===== config.mk =====
export PLATFORM = asap7
export DESIGN_NAME = f8_prefetch_queue
export DESIGN_NICKNAME = d
export VERILOG_FILES = /design/src/rtl/f8_fetch_pkg.sv /design/src/rtl/f8_byte_fifo.sv /design/src/rtl/f8_prefetch_queue.sv
export SDC_FILE = /design/constraint.sdc
export NUM_CORES = 1
export LEC_CHECK = 0
export BUFFER_PORTS_ARGS = -buffer_cell BUFx2_ASAP7_75t_R
export CAP_MARGIN = 40
export CELL_PAD_IN_SITES_DETAIL_PLACEMENT = 1
export CELL_PAD_IN_SITES_GLOBAL_PLACEMENT = 2
export CORE_AREA = 3 3 19.7 18.3
export CORNER = BC
export DETAILED_ROUTE_END_ITERATION = 8
export DIE_AREA = 0 0 22.7 21.3
export PLACE_DENSITY_LB_ADDON = 0.1
export SKIP_LAST_GASP = 1
export SLEW_MARGIN = 5
export SYNTH_ARGS = -nofsm -noshare
export SYNTH_HDL_FRONTEND = slang
export SYNTH_SLANG_ARGS = --single-unit

===== constraint.sdc =====
# times in ps, capacitances in fF
create_clock -name clk -period 675 [get_ports clk]
set_input_delay 67.5 -clock clk [delete_from_list [all_inputs] [get_ports clk]]
set_output_delay 67.5 -clock clk [all_outputs]
set_load 3 [all_outputs]

===== src/rtl/f8_fetch_pkg.sv =====
// Shared types and helpers for the f8 instruction prefetch path: bank address
// mapping, fetch-word byte ordering and the byte-count type.
package f8_fetch_pkg;

    localparam logic [15:0] F8_RESET_PC = 16'h4000;

    // Wide enough for any legal queue depth (4..16).
    typedef logic [4:0] byte_count_t;

    typedef struct packed {
        logic [14:0] even;
        logic [14:0] odd;
    } bank_addr_t;

    // An odd start address takes its second byte from the next even word.
    function automatic bank_addr_t bank_addr(input logic [15:0] a);
        bank_addr_t r;
        r.odd  = a[15:1];
        r.even = a[0] ? a[15:1] + 15'd1 : a[15:1];
        return r;
    endfunction

    // Returns the two fetched bytes with the byte at address a in [7:0].
    function automatic logic [15:0] bank_order(input logic [15:0] a,
                                               input logic [7:0]  d_even,
                                               input logic [7:0]  d_odd);
        return a[0] ? {d_even, d_odd} : {d_odd, d_even};
    endfunction

endpackage


===== src/rtl/f8_byte_fifo.sv =====
// Circular byte queue: 2-byte push, 0..MAX_INST-byte pop, head peek window.
// Pointers wrap mod DEPTH so non-power-of-two depths are legal.
module f8_byte_fifo
    import f8_fetch_pkg::*;
#(
    parameter int unsigned DEPTH    = 6,
    parameter int unsigned MAX_INST = 3
) (
    input  logic                           clk,
    input  logic                           reset,
    input  logic                           clear,
    input  logic                           push,
    input  logic [15:0]                    push_data,
    input  logic [$clog2(MAX_INST+1)-1:0]  pop,
    output logic [8*MAX_INST-1:0]          peek,
    output byte_count_t                    count
);

    localparam int unsigned PW = $clog2(DEPTH);

    logic [7:0]    buf_q [DEPTH];
    logic [PW-1:0] head_q, head_d;
    logic [PW-1:0] tail_q, tail_d;
    byte_count_t   count_q, count_d;

    // p < DEPTH and inc <= DEPTH, so a single conditional subtract suffices.
    function automatic logic [PW-1:0] ptr_add(input logic [PW-1:0] p, input int unsigned inc);
        int unsigned s;
        s = 32'(p) + inc;
        if (s >= DEPTH) begin
            s = s - DEPTH;
        end
        return PW'(s);
    endfunction

    always_comb begin
        head_d  = head_q;
        tail_d  = tail_q;
        count_d = count_q;
        if (clear) begin
            head_d  = '0;
            tail_d  = '0;
            count_d = '0;
        end else begin
            head_d  = ptr_add(head_q, 32'(pop));
            if (push) begin
                tail_d = ptr_add(tail_q, 2);
            end
            count_d = count_q - byte_count_t'(pop) + (push ? byte_count_t'(2) : byte_count_t'(0));
        end
    end

    always_ff @(posedge clk) begin
        if (reset) begin
            head_q  <= '0;
            tail_q  <= '0;
            count_q <= '0;
        end else begin
            head_q  <= head_d;
            tail_q  <= tail_d;
            count_q <= count_d;
        end
    end

    always_ff @(posedge clk) begin
        if (push && !clear && !reset) begin
            buf_q[tail_q]             <= push_data[7:0];
            buf_q[ptr_add(tail_q, 1)] <= push_data[15:8];
        end
    end

    always_comb begin
        for (int i = 0; i < int'(MAX_INST); i++) begin
            if (int'(count_q) > i) begin
                peek[8*i +: 8] = buf_q[ptr_add(head_q, unsigned'(i))];
            end else begin
                peek[8*i +: 8] = 'x;
            end
        end
    end

    assign count = count_q;

    always_ff @(posedge clk) begin
        if (!reset && !clear && push) begin
            assert (32'(count_q) - 32'(pop) + 32'd2 <= DEPTH);
        end
    end

endmodule


===== src/rtl/f8_prefetch_queue.sv =====
// f8 instruction prefetch: 2-byte fetch per cycle from split even/odd banks into
// a byte queue, exposing up to MAX_INST head bytes and their PC to the decoder.
module f8_prefetch_queue
    import f8_fetch_pkg::*;
#(
    parameter int unsigned DEPTH    = 6,
    parameter int unsigned MAX_INST = 3,
    parameter logic [15:0] RESET_PC = F8_RESET_PC
) (
    input  logic                           clk,
    input  logic                           reset,
    output logic [14:0]                    mem_read_addr_even,
    input  logic [7:0]                     mem_read_data_even,
    output logic [14:0]                    mem_read_addr_odd,
    input  logic [7:0]                     mem_read_data_odd,
    input  logic                           redirect,
    input  logic [15:0]                    redirect_pc,
    input  logic [$clog2(MAX_INST+1)-1:0]  consume,
    output logic [8*MAX_INST-1:0]          inst_bytes,
    output logic [$clog2(MAX_INST+1)-1:0]  inst_avail,
    output logic [15:0]                    inst_pc
);

    localparam int unsigned AW = $clog2(MAX_INST + 1);

    logic [15:0]   fetch_addr_q, fetch_addr_d;
    logic [15:0]   inst_pc_q, inst_pc_d;
    logic          inflight_q, inflight_d;
    logic [15:0]   issue_addr;
    logic          issue;
    int            occupancy;
    bank_addr_t    banks;
    byte_count_t   count;
    logic [AW-1:0] pop;
    logic          push;
    logic [15:0]   push_data;

    always_comb begin
        issue_addr = (redirect && !reset) ? redirect_pc : fetch_addr_q;
        banks      = bank_addr(issue_addr);
        pop        = redirect ? '0 : consume;
        push       = inflight_q && !redirect && !reset;
        // fetch_addr only moves in steps of 2 since the last issue, so its LSB
        // still describes the alignment of the response arriving now.
        push_data  = bank_order(fetch_addr_q, mem_read_data_even, mem_read_data_odd);
        // Bytes held once the pending response lands, plus the 2 a new issue brings.
        occupancy  = int'(count) - int'(pop) + 2 * int'(inflight_q) + 2;
        issue      = !reset && (redirect || occupancy <= int'(DEPTH));
    end

    always_comb begin
        fetch_addr_d = fetch_addr_q;
        inst_pc_d    = inst_pc_q;
        inflight_d   = issue;
        if (redirect) begin
            fetch_addr_d = redirect_pc + 16'd2;
            inst_pc_d    = redirect_pc;
        end else begin
            if (issue) begin
                fetch_addr_d = fetch_addr_q + 16'd2;
            end
            inst_pc_d = inst_pc_q + 16'(consume);
        end
    end

    always_ff @(posedge clk) begin
        if (reset) begin
            fetch_addr_q <= RESET_PC;
            inst_pc_q    <= RESET_PC;
            inflight_q   <= 1'b0;
        end else begin
            fetch_addr_q <= fetch_addr_d;
            inst_pc_q    <= inst_pc_d;
            inflight_q   <= inflight_d;
        end
    end

    f8_byte_fifo #(
        .DEPTH    (DEPTH),
        .MAX_INST (MAX_INST)
    ) u_fifo (
        .clk       (clk),
        .reset     (reset),
        .clear     (redirect),
        .push      (push),
        .push_data (push_data),
        .pop       (pop),
        .peek      (inst_bytes),
        .count     (count)
    );

    assign mem_read_addr_even = banks.even;
    assign mem_read_addr_odd  = banks.odd;
    assign inst_pc            = inst_pc_q;
    assign inst_avail = (int'(count) > int'(MAX_INST)) ? AW'(MAX_INST) : AW'(count);

    always_ff @(posedge clk) begin
        if (!reset && !redirect) begin
            assert (consume <= inst_avail);
        end
    end

endmodule

==> out/results.tsv, run 1 <==
metric	value	unit
clock insertion delay at the later pin of the skew report	51	ps
routability cong.	0.5839	
number of synthesized register bits	91	
M3 usage in global routing	0.1160	
startpoint type of the worst setup path	input pin	
Routed WL per cell	2.632	um
dpl ws	201.8	ps
setup ws final	198.0	ps
Synth area leader	DFFHQNx1	
Initial DRT Pass Iterations	4	
clk slew on worst S/H paths	23	ps
largest net degree at the start of global routing	57	
switching pwr	0.0002919	W
Filler Cells Inserted	1680	
share of cells above drive strength 1	0.4303	
Die Ht	21.30	um
fin. max-slew vios	0	
grt ovf	0	
# nets final	961	
Layout area overhead	11.27	%
internal power	0.0004979	W
setup_tns	0	ps
CTS tree	built	
global-route usage over all layers	0.06652	
initial core utilization	0.4011	
Post-Synthesis Cells	850	
synthesized area	99.07	sq um
setup bufs post-CTS	0	
Crit Path Category	in -> out	
switch share	0.3696	
Detail Placement HPWL	2.190	mm
H-Tree Depth	3	
vias in the first global route	7217	
max_cap viols	0	
part of the Yosys area used for sequential elements	0.2678	
Comb pwr share	0.425	
final core utilization	0.4463	
Final Hold Violating Endpoints	0	
Worst Max-Slew Pin Slew	149.6	ps
leakage	73.40	nW
CTS Buf Count	9	
crit path max fanout	38	
CTS sink count	91	
Worst Hold Class	in -> reg	
Clk pwr share	0.187	
Worst Setup End Kind	output pin	
Worst path max stage delay	81	ps
DIE WIDTH	22.70	um
syn_nets	891	
Worst Clk Skew	4.432	ps
FP Rows	55	
count of cell types in the netlist	40	
DIE AREA	483.5	sq um
PD cells	7165	nW/um^2
crit-path cells	BUFx2, INVx1, AND2x2, OA22x2, OR4x1, OR4x1, XNOR2x1, BUFx2	
top cells by area, synth	DFFHQNx1 (27%), OA21x2 (9.8%), NAND2x1 (8.8%)	
Final Cycle Share	0.7067	
crit path max-delay cell type	INVx1	
DR vias	7780	
Mean Syn Cell Area	0.1166	sq um
first-pass GRT wire length	4.122	mm
PortBufs	108	
asr flop ratio synth	0	
# setup viols final	0	
status	completed	
Ys Warns	1	
initial drt markers	122	
Final ANT Viol Nets	0	
PostCTS Resize Cnt	0	
grt M4 use	0.02787	
CP required	608	ps
grt M2 use	0.1628	
Fmax	2096	MHz
DR vias/cell	7.517	
Top Ports	109	
n_diodes	0	
main flop type after synthesis	DFFHQNx1	
core area	247.0	sq um
crit path DAT	410	ps
CTS max path bufs	2	
CTS hold repair buffers	0	
final wirelength	2.724	mm
CTS root buf	BUFx4	
sequential power share	0.388	
fin crit period	477.0	ps
RSZ-0062 raised after global routing	false	
Yosys top cell area share	0.2678	
Rel. slew slack	0.5326	
maximum vdd drop	0.001852	V
Most Crowded Layer GR	M2	
number of remaining DRC errors	0	
[cells in the final DEF, fill, tap and decap left out, drive strengths merged, types with 15 or more instances in the layout]
cell type,netlist,layout
OR2,20,20
AOI21,23,23
BUF,56,125
AO21,82,82
OA21,95,95
OAI21,15,15
OR3,39,39
INV,62,65
XNOR2,28,28
AND2,89,89
NAND2,100,100
NOR2,35,35
DFFHQN,91,91
AND3,17,17
[path summary, 6_finish.rpt]
| check | slack (ps) | depth (start not counted) | startpoint | endpoint |
|---|---|---|---|---|
| worst min register to register | 46 | 2 | u_fifo.buf_q[5][3] | u_fifo.buf_q[5][3] |
| worst min-delay path | 29 | 2 | redirect_pc[8] | inst_pc[8] |
| worst max-delay path | 198 | 8 | reset | mem_read_addr_even[12] |
| worst max register to register | 334 | 9 | u_fifo.count[0] | fetch_addr_q[8] |
[registers in the layout, summed over array words and instances (netlist names)]
signal         cells
u_fifo.count       5
inflight_q         1
u_fifo.buf_q      48
inst_pc           16
u_fifo.head_q      3
u_fifo.tail_q      2
fetch_addr_q      16
[power by group through the flow]
stage                     sequential, W  clock, W  combinational, W
after global placement         0.000314         0          0.000332
final                          0.000307  0.000148          0.000336
after floorplan                0.000299         0          0.000278
after CTS                      0.000306  0.000149          0.000340
after global routing           0.000309  0.000156          0.000353
after detailed placement       0.000314         0          0.000338
[synth_stat cells, drive strengths merged, types with 3 or more instances]
master,n
XNOR2,28
AO32,8
BUF,56
OAI22,7
AOI22,8
AND3,17
AOI21,23
AND4,4
OR4,13
XOR2,8
OR2,20
OA22,10
NAND3,6
AO221,3
OAI21,15
NOR2,35
OR5,4
OA211,9
INV,62
OA21,95
DFFHQN,91
OR3,39
AO22,9
AO21,82
AND2,89
FA,4
NAND2,100
[logic make-up (layout without fill, tap and decap cells)]
logic type	Yosys count	after routing	share of synthesized area
fa+ha+maj	4	4	0.008241
xor+xnor	36	36	0.05857
compound gates	273	273	0.2958
buf+inv	118	193	0.06932
simple gates	328	328	0.3002
flops	91	91	0.2678
[routing by layer]
metal | wire, um | vias to the layer above
M1 | - | 3019
M2 | 1210 | 4297
M3 | 1126 | 370
M4 | 263 | 90
M5 | 123 | 4
M6 | 0 | 0
M7 | 0 | -
[worst max-delay path: cells and delay by family]
| family | cells | cell delay [ps] |
|---|---|---|
| compound gates | 1 | 28 |
| xor+xnor | 1 | 16 |
| buf+inv | 3 | 150 |
| simple gates | 3 | 129 |
[final cells by class]
| cell class | instances | area [sq um] | area share |
|---|---|---|---|
| Clock buffer | 10 | 1.356 | 0.01230 |
| Inverter | 62 | 2.726 | 0.02473 |
| Tap cell | 110 | 3.208 | 0.02910 |
| Timing Repair Buffer | 115 | 9.390 | 0.08517 |
| Clock inverter | 6 | 1.356 | 0.01230 |
| Multi-Input combinational cell | 641 | 65.67 | 0.5957 |
| Sequential cell | 91 | 26.54 | 0.2407 |
[stage by stage]
step / hold WS (ps) / std cells / power (W) / cell area (sq um)
floorplan: 44.08 / 850 / 0.0005761 / 99.07
global placement: 45.21 / 1014 / 0.0006464 / 106.2
detailed placement: 45.43 / 1018 / 0.0006517 / 107.3
CTS: 26.50 / 1034 / 0.0007945 / 110.0
global route: 24.94 / 1035 / 0.0008173 / 110.2
finish: 28.68 / 1035 / 0.0007899 / 110.2
No activity file was read; power rests on OpenSTA's default activity.
==> run 2, diff against run 1 <==
- CORE_AREA: 3 3 19.7 18.3 -> 3 3 20.4 18.9
- DIE_AREA: 0 0 22.7 21.3 -> 0 0 23.4 21.9
- clock period: 675 -> 450 ps (I/O delays scaled with it)
==> run 2 against run 1 <==
- power up 48%
- largest power group unchanged
- core utilization down 4.4 points
- first-iteration DRC count up 26%
- worst hold slack worse by 23 ps
- clock-buffer cell count up 2
==> out/results.tsv, run 2 (synthesis gave the netlist of run 1 again) <==
metric	value	unit	change
status	completed		
Rel. slew slack	0.5849		+0.05237
CTS root buf	BUFx4		
Layout area overhead	10.20	%	
crit-path cells	BUFx2, INVx1, AND2x2, OA22x2, OR4x1, OR4x1, XNOR2x1, BUFx2		
RSZ-0062 raised after global routing	false		
final instance area	109.2	sq um	-0.97%
Detail Placement HPWL	2.216	mm	+1.2%
setup ws final	77.95	ps	-120.0 ps
global-route usage over all layers	0.06463		-0.001894
Non-Filler Instances	1045		+0.97%
Die Ht	21.90	um	+2.8%
initial core utilization	0.3650		-0.03615
crit path max fanout	20		-47%
clock insertion delay at the later pin of the skew report	51	ps	about the same
PostCTS Resize Cnt	0		unchanged
WHS	5.632	ps	-23.05 ps
Worst Reg-to-Reg Cells	9		unchanged
CTS hold repair buffers	0		unchanged
CTS Buf Count	9		unchanged
dpl ws	75.44	ps	-126.4 ps
largest register by flop count	u_fifo.buf_q		
H-Tree Depth	3		unchanged
CP required	405	ps	-203 ps
# setup viols final	0		unchanged
maximum vdd drop	0.001918	V	+3.6%
max FFs per register	48		unchanged
clk slew on worst S/H paths	23	ps	about the same
FP Rows	58		+5.5%
max_cap viols	0		unchanged
Post-DP Area	107.2	sq um	about the same
setup bufs post-CTS	0		unchanged
DIE AREA	512.5	sq um	+6.0%
reg2reg start	u_fifo.count[0]		
DR vias	7915		+1.7%
CP endpoint	mem_read_addr_even[12]		
Worst Clk Skew	4.432	ps	-0.0003800 ps
Final ANT Viol Nets	0		unchanged
Worst Max-Slew Pin Slew	132.8	ps	-16.76 ps
CTS sink count	91		unchanged
Filler Cells Inserted	1724		+2.6%
crit path max-delay cell type	INVx1		
leakage	71.90	nW	-2.0%
most frequent cells in the layout	BUFx2 (108), NAND2x1 (100), OA21x2 (95)		
DIE WIDTH	23.40	um	+3.1%
number of remaining DRC errors	0		unchanged
# nets final	965		+0.42%
setup_tns	0	ps	unchanged
routability cong.	0.5502		-5.8%
largest net degree at the start of global routing	49		-14%
Routed WL per cell	2.698	um	+2.5%
CTS tree	built		
Crit Path Category	in -> out		
Placed Cells incl. Taps	1029		+1.1%
crit path DAT	327	ps	-82 ps
Worst path max stage delay	57	ps	-24 ps
CTS max path bufs	2		unchanged
grt ovf	0		unchanged
Critical Path Start	reset		
first-pass GRT wire length	4.260	mm	+3.3%
share of cells above drive strength 1	0.4327		+0.002453
Worst Hold Class	in -> reg		
Final Hold Violating Endpoints	0		unchanged
core area	271.5	sq um	+9.9%
initial drt markers	154		+26%
Initial DRT Pass Iterations	4		unchanged
commonest non-fill, non-tap cell in the layout	BUFx2		
vias in the first global route	7383		+2.3%
Top Ports	109		unchanged
fin. max-slew vios	0		unchanged
startpoint type of the worst setup path	input pin		
n_diodes	0		unchanged
Worst Setup End Kind	output pin		
fin crit period	372.0	ps	
DR vias/cell	7.574		+0.76%
Final Cycle Share	0.8268		
FF-to-FF End	fetch_addr_q[6]		
Worst R2R Setup Slack	113	ps	-222 ps
final wirelength	2.819	mm	+3.5%
Fmax	2688	MHz	
PD cells	10730	nW/um^2	+50%
PortBufs	108		unchanged
run 2: metal layers:
layer | wire (um) | up-vias | global-route usage
M7 | 0 | - | 0
M6 | 0 | 0 | 0
M5 | 115 | 2 | 0.01879
M4 | 229 | 94 | 0.02326
M3 | 1209 | 376 | 0.1161
M2 | 1264 | 4415 | 0.1571
M1 | - | 3028 | -
run 2: how the worst min path moves through the flow:
stage,startpoint,to,slack [ps],cells past startpoint
3_5_place_dp,u_fifo.buf_q[3][3],u_fifo.buf_q[3][3],45,2
4_1_cts,redirect_pc[10],inst_pc[10],4,2
5_1_grt,redirect_pc[10],inst_pc[10],4,2
6_report,redirect_pc[8],inst_pc[8],6,2
2_1_floorplan,u_fifo.buf_q[3][3],u_fifo.buf_q[3][3],44,2
3_3_place_gp,u_fifo.buf_q[3][3],u_fifo.buf_q[3][3],45,2
run 2: stage by stage:
stage / total power (W) / util
5_1_grt: 0.001213 / 0.4022
3_5_place_dp: 0.0009735 / 0.3949
6_report: 0.001171 / 0.4022
2_1_floorplan: 0.0008642 / -
3_3_place_gp: 0.0009690 / 0.3949
4_1_cts: 0.001180 / 0.4022
run 2: final cells by class:
type                    instances  area (sq um)  area share
multi-input cells             641         65.67      0.6015
repair buffers                119         8.894     0.08146
inverters                      62         2.726     0.02497
well taps                     116         3.383     0.03098
flip-flops and latches         91         26.54      0.2431
clock inverters                 4        0.3499    0.003205
clock buffers                  12         1.618     0.01482
run 2: worst max-delay path: cells and delay by family:
kind	cells	cell delay, ps
compound gates	1	27
xor+xnor	1	16
buf+inv	3	101
simple gates	3	127
run 2: power by group:
group | internal (W) | total (W) | switching (W)
logic | 0.000268 | 0.000507 | 0.000239
clock network | 0.0000989 | 0.000215 | 0.000116
registers | 0.000386 | 0.000449 | 0.0000633
total | 0.000753 | 0.00117 | 0.000419
